File: src/rtl/pipe_stall_sched.sv
// Stall/flush scheduler for the 5-stage pipeline: merges load-use, MUL/DIV occupancy,
// data-memory wait and branch redirects into per-stage controls, plus saturating counters.
module pipe_stall_sched #(
  parameter int unsigned MUL_LAT = 3,
  parameter int unsigned DIV_LAT = 34,
  parameter int unsigned CNT_W   = 32
) (
  input  logic             clk,
  input  logic             rst_n,
  input  logic             hz_stall_req,
  input  logic             branch_taken_D,
  input  logic             mdu_op_E,
  input  logic             mdu_is_div_E,
  input  logic             dmem_req_M,
  input  logic             dmem_ready,
  output logic             StallF,
  output logic             StallD,
  output logic             StallE,
  output logic             StallM,
  output logic             FlushD,
  output logic             FlushE,
  output logic             FlushM,
  output logic             FlushW,
  output logic             redirect_ok,
  output logic             mdu_start,
  output logic             mdu_done,
  output logic [CNT_W-1:0] stall_cycles,
  output logic [CNT_W-1:0] flush_events
);

  localparam int unsigned CW = $clog2(DIV_LAT);

  localparam logic [1:0] S_RUN  = 2'd0;
  localparam logic [1:0] S_WAIT = 2'd1;
  localparam logic [1:0] S_HOLD = 2'd2;

  logic [1:0]    state, state_nx;
  logic [CW-1:0] cnt, cnt_nx;
  logic          memstall, mdustall, cnt_zero;

  always_ff @(posedge clk or negedge rst_n) begin
    if (!rst_n) begin
      state <= S_RUN;
      cnt   <= '0;
    end else begin
      state <= state_nx;
      cnt   <= cnt_nx;
    end
  end

  // Next-state, MDU sequencing and priority stall/flush decode.
  always_comb begin
    state_nx    = state;
    cnt_nx      = cnt;
    StallF      = 1'b0;
    StallD      = 1'b0;
    StallE      = 1'b0;
    StallM      = 1'b0;
    FlushD      = 1'b0;
    FlushE      = 1'b0;
    FlushM      = 1'b0;
    FlushW      = 1'b0;
    redirect_ok = 1'b0;
    mdu_start   = 1'b0;
    mdu_done    = 1'b0;
    memstall    = dmem_req_M & ~dmem_ready;
    cnt_zero    = (cnt == '0);
    mdustall    = ((state == S_RUN)  & mdu_op_E)
                | ((state == S_WAIT) & ~cnt_zero)
                | ((state == S_HOLD) & memstall)
                | ((state == S_WAIT) & cnt_zero & memstall);

    case (state)
      S_RUN: begin
        if (mdu_op_E) begin
          mdu_start = 1'b1;
          cnt_nx    = mdu_is_div_E ? CW'(DIV_LAT - 2) : CW'(MUL_LAT - 2);
          state_nx  = S_WAIT;
        end
      end
      S_WAIT: begin
        // The unit keeps computing through a memory wait, so the count never pauses.
        if (!cnt_zero) begin
          cnt_nx = cnt - CW'(1);
        end else if (memstall) begin
          state_nx = S_HOLD;
        end else begin
          mdu_done = 1'b1;
          state_nx = S_RUN;
        end
      end
      S_HOLD: begin
        if (!memstall) begin
          mdu_done = 1'b1;
          state_nx = S_RUN;
        end
      end
      default: state_nx = S_RUN;
    endcase

    if (memstall) begin
      StallF = 1'b1;
      StallD = 1'b1;
      StallE = 1'b1;
      StallM = 1'b1;
      FlushW = 1'b1;
    end else if (mdustall) begin
      StallF = 1'b1;
      StallD = 1'b1;
      StallE = 1'b1;
      FlushM = 1'b1;
    end else if (hz_stall_req) begin
      StallF = 1'b1;
      StallD = 1'b1;
      FlushE = 1'b1;
    end

    // A branch seen while D is held re-resolves once D advances.
    FlushD      = branch_taken_D & ~StallD;
    redirect_ok = FlushD;

    if (!rst_n) begin
      StallF      = 1'b0;
      StallD      = 1'b0;
      StallE      = 1'b0;
      StallM      = 1'b0;
      FlushD      = 1'b0;
      FlushE      = 1'b0;
      FlushM      = 1'b0;
      FlushW      = 1'b0;
      redirect_ok = 1'b0;
      mdu_start   = 1'b0;
      mdu_done    = 1'b0;
    end
  end

  // Saturating performance counters.
  always_ff @(posedge clk or negedge rst_n) begin
    if (!rst_n) begin
      stall_cycles <= '0;
      flush_events <= '0;
    end else begin
      if (StallF && (stall_cycles != {CNT_W{1'b1}}))
        stall_cycles <= stall_cycles + CNT_W'(1);
      if (FlushD && (flush_events != {CNT_W{1'b1}}))
        flush_events <= flush_events + CNT_W'(1);
    end
  end

endmodule
File: config.mk
export PLATFORM = asap7
export DESIGN_NAME = pipe_stall_sched
export DESIGN_NICKNAME = d
export VERILOG_FILES = /design/src/rtl/pipe_stall_sched.sv
export SDC_FILE = /design/constraint.sdc
export NUM_CORES = 1
export LEC_CHECK = 0
export BUFFER_PORTS_ARGS = -buffer_cell BUFx2_ASAP7_75t_R
export CAP_MARGIN = 5
export CORE_MARGIN = 3
export CORE_UTILIZATION = 51
export CORNER = TC
export CTS_CLUSTER_DIAMETER = 30
export CTS_CLUSTER_SIZE = 40
export DETAILED_ROUTE_END_ITERATION = 16
export GPL_ROUTABILITY_DRIVEN = 0
export GPL_TIMING_DRIVEN = 0
export PLACE_DENSITY = 0.79
export SLEW_MARGIN = 5
export SYNTH_ARGS = -nofsm -noshare
export SYNTH_HDL_FRONTEND = slang
export SYNTH_SLANG_ARGS = --single-unit
File: constraint.sdc
# times in ps, capacitances in fF
create_clock -name clk -period 330 [get_ports clk]
set_input_delay 66 -clock clk [delete_from_list [all_inputs] [get_ports clk]]
set_output_delay 66 -clock clk [all_outputs]
set_load 5 [all_outputs]
==> results of run 1 <==
critical path: stages, from the launching register on:
cell         delay, ps
DFFASRHQNx1         67
AND4x2              42
AOI211x1            22
OR5x1               59
INVx4               16
BUFx6f              19
BUFx12f             16
path summary, 6_finish.rpt:
check / end / startpoint
setup reg to reg: flush_events[31] / flush_events[2]
hold / removal: flush_events[1] / rst_n
setup / recovery: redirect_ok / cnt[3]
max in group asynchronous: flush_events[26] / rst_n
min in group clk: state[1] / dmem_req_M
hold reg to reg: flush_events[31] / flush_events[31]
placed cells by master (no fill, tap or decap), drive strengths merged:
cell,instances
OAI21,14
NAND2,6
OR2,6
AOI21,7
OR4,27
NOR2,10
OR5,8
AND4,2
BUF,168
OA21,8
AO211,1
NOR3,4
TIEHI,72
DFFASRHQN,72
XNOR2,38
OA211,3
AOI22,1
NAND3,3
OR3,30
OAI22,2
XOR2,1
AND2,20
AND3,11
INV,84
AO21,5
AOI211,2
power by group through the flow:
stage                     Sequential [mW]  Combinational [mW]  Clock, mW
after floorplan                     0.287               0.207          0
after detailed placement            0.292               0.262          0
after CTS                           0.274               0.332      0.139
final                               0.274               0.340      0.139
after global placement              0.291               0.257          0
after global routing                0.277               0.356      0.149
metrics by stage:
stage          worst slack [ps]  total power [mW]  setup TNS, ps  std cells  hold WS, ps
2_1_floorplan             -41.7             0.494           -327        440         44.8
3_3_place_gp               -201             0.548         -10373        596         58.7
3_5_place_dp               -120             0.554          -4257        598         59.6
4_1_cts                   -44.2             0.745           -733        665         10.5
5_1_grt                   -52.4             0.782          -1151        679         5.86
6_report                  -40.4             0.753           -802        679         10.4
repair_timing:
| action | CTS | global route |
|---|---|---|
| gates resized for setup | 42 | 10 |
| setup buffers | 49 | 15 |
| cloned | 1 | 0 |
| setup endpoints to repair | 64 | 54 |
| hold buffers | 2 | 0 |
| endpoints found under the hold margin | 15 | 0 |
| pin swaps | 20 | 28 |
routing by layer:
metal | up-vias | wire, µm | track usage [%]
M7 | - | 0 | 0
M6 | 0 | 0 | 0
M2 | 2289 | 425 | 11.9
M3 | 276 | 654 | 12.1
M4 | 45 | 195 | 3.35
M1 | 1584 | - | -
M5 | 0 | 39 | 1.28
state kept, by name, summed over array words and instances (netlist names):
| register | cells |
|---|---|
| flush_events | 32 |
| cnt | 6 |
| stall_cycles | 32 |
| state | 2 |
cell families after synthesis:
family	after synthesis	share of synthesized area, %
buffers and inverters	87	7.43
DFF	72	49.5
other	1	0.0793
AOI/OAI and AO/OA	43	9.20
and+or+nand+nor	127	22.3
xor gates and xnor gates	39	11.5
cell type report:
class,count,share of cell area (%)
inverters,79,4.68
plain buffers,7,1.09
well taps,74,2.84
flip-flops and latches,72,35.9
tie cells,72,4.14
clock inverters,5,0.498
clock buffers,11,1.19
repair buffers,150,17.6
multi-input cells,209,32.1
==> flow_summary_export.csv, run 1 <==
group,metric,value,unit
outcome,status,"complete, but fails checks",
outcome,violations,"negative setup slack",
cells_and_area,multi_input_comb_area,24.4,µm²
flow_run,cap_viol_max_count,0,
routing,detail_route.wirelength,1310,µm
cells_and_area,final_design_area_no_fill,76.1,µm²
power_and_ir_drop,power.share.clock,18.4,%
power_and_ir_drop,internal_power,0.458,mW
power_and_ir_drop,power_frac_comb,45.2,%
synthesis,yosys.cell_count.top_type,"INVx1",
routing,route.vias.total,4194,
floorplan,ios,83,
synthesis,post_synth_main_area_contributors,"DFFASRHQNx1 50%, XNOR2x2 9.6%, INVx1 6.2%",
sta,final.setup.worst_slack,-40.4,ps
synthesis,syn-instance-count,369,
power_and_ir_drop,peakVddDrop,3.85,mV
worst_setup_path,crit_path_start_kind,"flop",
global_routing,grt_start_max_net_pins,25,
floorplan,die_h,16.4,µm
sta,fmax,2.70,GHz
global_routing,wire_length_of_the_first_global_routing_pass,2050,µm
worst_setup_path,r2r_cells,7,
worst_setup_path,r2r_setup_slack,-33,ps
synthesis,synth_warnings,1,
cells_and_area,regArea,27.3,µm²
sta,setup_viol_count_final,37,
floorplan,initial_core_util,53.2,%
sta,final_max_slew_viol_count,0,
global_routing,first_global_vias,3960,
routing,drt_first_iter_violations,103,
floorplan,fp.dieArea,269,µm²
routing,route.detailed.drc,0,
global_routing,gr-total-overflow,0,
sta,clock_skew,7.52,ps
cells_and_area,num_antenna_cells,0,
worst_setup_path,cp.arrival,304,ps
clock_tree,clk_pin_slew_worst_paths,37,ps
place,place.port_buffers,82,
power_and_ir_drop,switchingPower,0.295,mW
synthesis,synth-async-reset-ratio,100,%
synthesis,postSynthRegisterBits,72,
synthesis,post_synth_most_frequent_cells,"78 x INVx1, 72 x DFFASRHQNx1, 33 x XNOR2x2",
floorplan,num_rows,37,
cells_and_area,final_net_count,608,
clock_tree,cts_buffers,9,
clock_tree,clock-root-buffer,"BUFx2",
power_and_ir_drop,cellPowerDensity,9900,mW/mm²
routing,post_route_antenna_net_violation_count,0,
synthesis,synth_area_per_cell,0.149,µm²
sta,tightestPinTransition,69.2,ps
global_routing,overall_routing_resource_usage,5.88,%
clock_tree,cts-htree-levels,3,
worst_setup_path,setup.worst_path.class,"reg2out",
routing,routed_via_density,6.18,
routing,routed_wire_length_per_instance,1.94,µm
place,place_hpwl,959,µm
synthesis,synth_top_flop_cell,"DFFASRHQNx1",
synthesis,synthDominantCellAreaShare,49.5,%
worst_setup_path,required,264,ps
clock_tree,clk-insertion-delay-late,64,ps
floorplan,die_width,16.4,µm
sta,final.period_utilization,112,%
clock_tree,tritoncts,"done",
hold_path,worstHoldPathType,"in2async",
sta,grt_setup_unrepaired,"yes",
cells_and_area,syn_to_final_growth,38.0,%
cells_and_area,fraction_of_final_layout_cells_sized_beyond_drive_strength_1,43.1,%
synthesis,netlist.top_cell.by_area,"DFFASRHQNx1",
power_and_ir_drop,switching_share,39.1,%
floorplan,core_area,104,µm²
cells_and_area,fillerInstances,495,
synthesis,synth_cell_type_count,30,
worst_setup_path,critical_path.max_fanout,3,
sta,max_slew_margin,78.4,%
power_and_ir_drop,leakage,66.5,nW
synthesis,synth_seq_area_share,49.5,%
clock_tree,clock_tree.buffer_depth,2,
sta,period_minus_ws_final,370,ps
place,placedInstanceArea,67.1,µm²
clock_tree,tritoncts_num_sinks,72,
worst_setup_path,endpoint_kind,"output pin",
routing,detailedRoute.firstPassIterationCount,4,
sta,finalHoldViolCount,0,
synthesis,synthesis.area,55.1,µm²
power_and_ir_drop,power.share.sequential,36.4,%
cells_and_area,post-route-util,73.5,%
Power figures use the tool's default switching activity.
==> inputs of run 2 (changes only) <==
Settings changed: CTS_BUF_LIST from default to BUFx16f_ASAP7_75t_R.
==> run 2 against run 1 <==
The run still ends with negative setup slack unresolved. Total power up 23%. First-iteration DRC count increased by 0.97%. Combinational power about the same. Fmax grew 3.1%. Sequential power increased by 1%. Via count is 1.0% higher. Die area stayed put. Critical endpoint is now flush_events[31]. Sequential cell count is the same. Clock skew fell by 2.9 ps.
==> flow_summary_export.csv, run 2 (same netlist as run 1, synthesis figures left out) <==
group,metric,value,unit
sta,period_minus_ws_final,359,ps
routing,routed_via_density,6.28,
routing,routed_wire_length_per_instance,1.97,µm
sta,tightestPinTransition,63.4,ps
floorplan,die_h,16.4,µm
cells_and_area,multi_input_comb_area,24.4,µm²
cells_and_area,post-route-util,75.4,%
cells_and_area,fraction_of_final_layout_cells_sized_beyond_drive_strength_1,42.2,%
sta,final_max_slew_viol_count,0,
sta,clock_skew,4.61,ps
floorplan,num_rows,37,
place,place_hpwl,959,µm
floorplan,core_area,104,µm²
cells_and_area,fillerInstances,481,
routing,post_route_antenna_net_violation_count,0,
sta,final.setup.tns,-571,ps
cells_and_area,layout_common_cells,"77 x INVx1, 75 x BUFx2, 72 x DFFASRHQNx1, 72 x TIEHIx1, 54 x BUFx3",
sta,final.period_utilization,109,%
power_and_ir_drop,cellPowerDensity,11900,mW/mm²
place,place.port_buffers,82,
floorplan,fp.dieArea,269,µm²
clock_tree,holdBufCountCts,0,
worst_setup_path,cp.arrival,384,ps
clock_tree,clk_pin_slew_worst_paths,11,ps
floorplan,initial_core_util,53.2,%
sta,max_slew_margin,80.2,%
flow_run,cap_viol_max_count,0,
cells_and_area,regArea,27.3,µm²
floorplan,die_width,16.4,µm
global_routing,wire_length_of_the_first_global_routing_pass,2040,µm
worst_setup_path,r2r_setup_slack,-29,ps
clock_tree,cts_buffers,9,
sta,final.setup.worst_slack,-29.2,ps
clock_tree,clk-insertion-delay-late,48,ps
worst_setup_path,crit_path_start_kind,"flop",
global_routing,first_global_vias,3923,
worst_setup_path,r2r_cells,7,
worst_setup_path,critical_path.max_fanout,6,
routing,route.vias.total,4236,
global_routing,gr-total-overflow,0,
hold_path,worstHoldPathType,"in2async",
cells_and_area,layout.cells.most_common,"INVx1",
clock_tree,tritoncts_num_sinks,72,
sta,fmax,2.78,GHz
routing,route.detailed.drc,0,
worst_setup_path,setup.worst_path.class,"reg2reg",
cells_and_area,syn_to_final_growth,41.6,%
clock_tree,cts-htree-levels,3,
sta,setup_viol_count_final,37,
clock_tree,clock_tree.buffer_depth,2,
outcome,status,"complete, but fails checks",
sta,grt_setup_unrepaired,"yes",
outcome,violations,"negative setup slack",
sta,hold-worst-slack,16.1,ps
power_and_ir_drop,peakVddDrop,4.74,mV
cells_and_area,leading_registers_by_flop_count,"flush_events x32, stall_cycles x32, cnt x6",
power_and_ir_drop,post-layout-total-power,0.928,mW
cells_and_area,final_net_count,603,
worst_setup_path,required,355,ps
worst_setup_path,endpoint_kind,"flop",
global_routing,grt_start_max_net_pins,25,
floorplan,ios,83,
power_and_ir_drop,leakage,70.7,nW
sta,finalHoldViolCount,0,
cells_and_area,num_antenna_cells,0,
routing,detailedRoute.firstPassIterationCount,3,
routing,drt_first_iter_violations,104,
routing,detail_route.wirelength,1330,µm
global_routing,overall_routing_resource_usage,5.86,%
clock_tree,clock-root-buffer,"BUFx16f",
clock_tree,tritoncts,"done",
## run 2: cell types whose count changed in the layout (fill, tap and decap cells not counted), sizes merged
cell,delta
INV,+2
BUF,-7
## run 2: worst max-delay path, cell delays in order, from the launching register on
cell,delay (ps)
DFFASRHQNx1,75
OR4x1,49
OR5x1,53
BUFx6f,24
OR3x1,34
OR4x1,42
OR3x1,42
OAI21x1,15
## run 2: final timing paths
path	from	to
min	rst_n	flush_events[2]
max reg2reg	flush_events[6]	flush_events[31]
max in group asynchronous	rst_n	stall_cycles[17]
min in group clk	flush_events[31]	flush_events[31]
max	flush_events[6]	flush_events[31]
min reg2reg	flush_events[31]	flush_events[31]
## run 2: per-layer routing
metal	global-route usage [%]	wire length (µm)	vias to the layer above
M2	11.8	432	2350
M5	1.43	42	0
M4	3.30	193	49
M3	12.0	663	263
M6	0	0	0
M7	0	0	-
M1	-	-	1574
## run 2: cell type report
class | instances | share of cell area [%]
multi-input cells | 209 | 31.2
inverters | 79 | 4.56
clock buffers | 9 | 3.70
flip-flops and latches | 72 | 35.0
tie cells | 72 | 4.03
plain buffers | 8 | 1.25
repair buffers | 144 | 16.9
well taps | 74 | 2.76
clock inverters | 7 | 0.616
## run 2: repair_timing
item,4_1_cts,5_1_grt
gates cloned,1,0
setup endpoints to repair,61,51
pin swaps,22,27
setup buffers,42,17
gates resized for setup,47,11
## run 2: report_power, final
group	internal, mW	leakage (nW)	switching, mW
combinational	0.165	53.1	0.176
clock	0.194	5.09	0.115
sequential	0.252	12.5	0.0259
## run 2: through the flow
stage | instance area, µm² | cells | worst slack [ps]
after CTS | 76.0 | 657 | -25.3
final | 78.1 | 674 | -29.2
after floorplan | 58.3 | 440 | -41.7
after detailed placement | 67.1 | 598 | -120
after global routing | 78.1 | 674 | -39.1
after global placement | 66.5 | 596 | -201
==> inputs of run 3 (changes only) <==
Settings changed: ABC_AREA from default to 1, CAP_MARGIN 5 to 20, CORE_MARGIN 3 to 2, CORE_UTILIZATION 51 to 53, PLACE_DENSITY 0.79 to 0.8.
==> run 3 against run 2 <==
The run still ends with negative setup slack unresolved. Synthesized cell count grew 53%. Sequential power shrank 25%. Fmax grew 3.8%. Via count grew 30%. Combinational power shrank 57%. Sequential cell count is the same. Global-route usage grew 2.3 points. Utilization shrank 3.1 points. Clock power is essentially flat. First-iteration DRC count grew 2.9%. Critical path type is now reg2out. Critical endpoint is now StallF. Largest cell class is now multi-input gates. Largest power group is now the clock network.
==> flow_summary_export.csv, run 3 <==
group,metric,value,unit
power_and_ir_drop,power.share.clock,46.4,%
worst_setup_path,crit_top_cell,"NAND2x2",
routing,detail_route.wirelength,1700,µm
synthesis,postSynthRegisterBits,72,
cells_and_area,layout_common_cells,"103 x INVx1, 75 x BUFx2, 74 x NOR2x1, 72 x DFFASRHQNx1, 72 x TIEHIx1",
cells_and_area,syn_to_final_growth,33.2,%
clock_tree,cts-htree-levels,3,
floorplan,die_width,15.8,µm
floorplan,die_h,15.8,µm
worst_setup_path,cp.arrival,280,ps
sta,final_max_slew_viol_count,0,
synthesis,synthesis.area,73.8,µm²
sta,tightestPinTransition,99.4,ps
global_routing,gr-total-overflow,0,
sta,clock_skew,4.00,ps
outcome,status,"complete, but fails checks",
global_routing,first_global_vias,5105,
worst_setup_path,worstReg2RegEnd,"stall_cycles[28]",
outcome,violations,"negative setup slack",
routing,post_route_antenna_net_violation_count,0,
power_and_ir_drop,internal_power,0.449,mW
sta,grt_setup_unrepaired,"yes",
routing,wl_m2,550,µm
worst_setup_path,cell_at_the_slowest_stage_of_the_critical_path,"DFFASRHQNx1",
clock_tree,clock_tree.buffer_depth,2,
sta,finalHoldViolCount,0,
place,placedCellCount,803,
global_routing,grt_start_max_net_pins,38,
routing,m3_length,920,µm
cells_and_area,non_filler_instances,882,
hold_path,worstHoldPathType,"in2async",
cells_and_area,num_antenna_cells,0,
synthesis,synth-async-reset-ratio,100,%
sta,final.period_utilization,105,%
worst_setup_path,crit_path_max_delay_family,"simple AND/OR/NAND/NOR gates",
floorplan,initial_core_util,54.2,%
global_routing,overall_routing_resource_usage,8.16,%
routing,drt_first_iter_violations,107,
synthesis,synth_area_per_cell,0.131,µm²
synthesis,syn-instance-count,563,
routing,dr.max_layer_used,"M5",
clock_tree,clk_pin_slew_worst_paths,11,ps
clock_tree,clock-root-buffer,"BUFx16f",
synthesis,yosys.cell_count.top_type,"INVx1",
worst_setup_path,slowest_delay,68,ps
floorplan,num_rows,43,
floorplan,ios,83,
synthesis,synth_warnings,1,
worst_setup_path,timing.rr.start,"state[1]",
synthesis,synthDominantCellAreaShare,37.0,%
worst_setup_path,r2r_setup_slack,-6,ps
worst_setup_path,critical_path.max_fanout,3,
sta,fmax,2.89,GHz
synthesis,post_synth_main_area_contributors,"DFFASRHQNx1 37%, NAND2x1 10%, NOR2x1 9.5%",
worst_setup_path,crit_path_start_kind,"flop",
worst_setup_path,endpoint_kind,"output pin",
cells_and_area,fraction_of_final_layout_cells_sized_beyond_drive_strength_1,35.6,%
synthesis,synth_seq_area_share,37.0,%
routing,detailedRoute.firstPassIterationCount,3,
cells_and_area,final_net_count,800,
sta,final.setup.worst_slack,-16.1,ps
flow_run,cap_viol_max_count,0,
clock_tree,holdBufCountCts,0,
synthesis,synth_top_flop_cell,"DFFASRHQNx1",
power_and_ir_drop,peakVddDrop,4.02,mV
synthesis,post_synth_most_frequent_cells,"103 x INVx1, 84 x NAND2x1, 80 x NOR2x1",
global_routing,wire_length_of_the_first_global_routing_pass,2570,µm
floorplan,core_area,136,µm²
power_and_ir_drop,power.share.sequential,31.3,%
worst_setup_path,required,264,ps
routing,routed_wire_length_per_instance,1.92,µm
power_and_ir_drop,cellPowerDensity,6750,mW/mm²
place,place_hpwl,1200,µm
power_and_ir_drop,power_frac_comb,22.3,%
routing,route.vias.total,5513,
worst_setup_path,r2r_cells,11,
power_and_ir_drop,switchingPower,0.215,mW
worst_setup_path,critPathBufInv,2,
power_and_ir_drop,leakage,91.9,nW
sta,period_minus_ws_final,346,ps
routing,routed_via_density,6.25,
cells_and_area,layout.cells.most_common,"INVx1",
worst_setup_path,setup.worst_path.class,"reg2out",
sta,final.setup.tns,-144,ps
cells_and_area,leading_registers_by_flop_count,"flush_events x32, stall_cycles x32, cnt x6",
worst_setup_path,timing.critical_path.cells,"NAND2x2, NOR2x1, NAND2x1, AOI21x1, AO21x2, NAND2x2, BUFx3, BUFx6f",
power_and_ir_drop,post-layout-total-power,0.664,mW
place,pre_cts_slack,-69.3,ps
power_and_ir_drop,switching_share,32.4,%
routing,wl_m4,168,µm
routing,route.detailed.drc,0,
synthesis,netlist.top_cell.by_area,"DFFASRHQNx1",
sta,max_slew_margin,68.9,%
floorplan,fp.dieArea,250,µm²
sta,setup_viol_count_final,26,
synthesis,synth_cell_type_count,31,
clock_tree,cts_buffers,9,
place,place.port_buffers,82,
clock_tree,tritoncts,"done",
clock_tree,clk-insertion-delay-late,49,ps
clock_tree,tritoncts_num_sinks,72,
## run 3: area by class of cell
class | instances | area (µm²)
Fill cell | 675 | 37.8
Clock inverter | 6 | 0.365
Buffer | 11 | 1.56
Inverter | 104 | 4.58
Multi-Input combinational cell | 375 | 42.1
Tie cell | 72 | 3.15
Timing Repair Buffer | 147 | 13.9
Clock buffer | 9 | 2.89
Sequential cell | 72 | 27.3
Tap cell | 86 | 2.51
## run 3: power groups by stage
| stage | logic, mW | registers, mW | clock network (mW) |
|---|---|---|---|
| 5_1_grt | 0.154 | 0.208 | 0.320 |
| 6_report | 0.148 | 0.208 | 0.308 |
| 4_1_cts | 0.139 | 0.207 | 0.309 |
| 3_3_place_gp | 0.121 | 0.213 | 0 |
| 3_5_place_dp | 0.124 | 0.213 | 0 |
| 2_1_floorplan | 0.0945 | 0.211 | 0 |
## run 3: worst max path at each step
stage,slack [ps],cells past startpoint,endpoint,startpoint
global route,-26,8,StallF,cnt[1]
global placement,-152,6,StallF,rst_n
detailed placement,-69,7,redirect_ok,rst_n
finish,-16,8,StallF,cnt[1]
floorplan,1,7,StallF,cnt[0]
CTS,-16,8,StallF,cnt[0]
## run 3: per-stage QoR
| step | cell area [µm²] | util [%] | hold slack (ps) |
|---|---|---|---|
| final | 98.3 | 72.2 | 21.0 |
| after global routing | 98.3 | 72.2 | 20.6 |
| after CTS | 93.8 | 68.9 | 21.9 |
| after detailed placement | 85.9 | 63.2 | 55.7 |
| after global placement | 85.5 | 62.8 | 55.7 |
| after floorplan | 77.0 | - | 44.8 |
## run 3: repair_timing
| action | CTS | global route |
|---|---|---|
| setup buffers | 30 | 29 |
| cloned | 3 | 4 |
| pin swaps | 15 | 19 |
| resized for setup | 37 | 32 |
| setup endpoints to repair | 46 | 59 |
## run 3: per-layer routing
metal,vias up,track usage [%]
M7,-,0
M6,0,0
M5,0,2.67
M4,56,3.00
M3,288,18.0
M2,3059,15.9
M1,2110,-
## run 3: logic make-up (layout without fill, tap and decap cells)
logic type | after synthesis | in the layout | share of synthesized area [%]
buffers and inverters | 116 | 277 | 7.91
AO/OA/AOI/OAI | 67 | 67 | 10.5
other | 1 | 72 | 0.0593
flip-flops | 72 | 72 | 37.0
AND/OR/NAND/NOR | 263 | 264 | 34.9
XOR/XNOR | 44 | 44 | 9.59
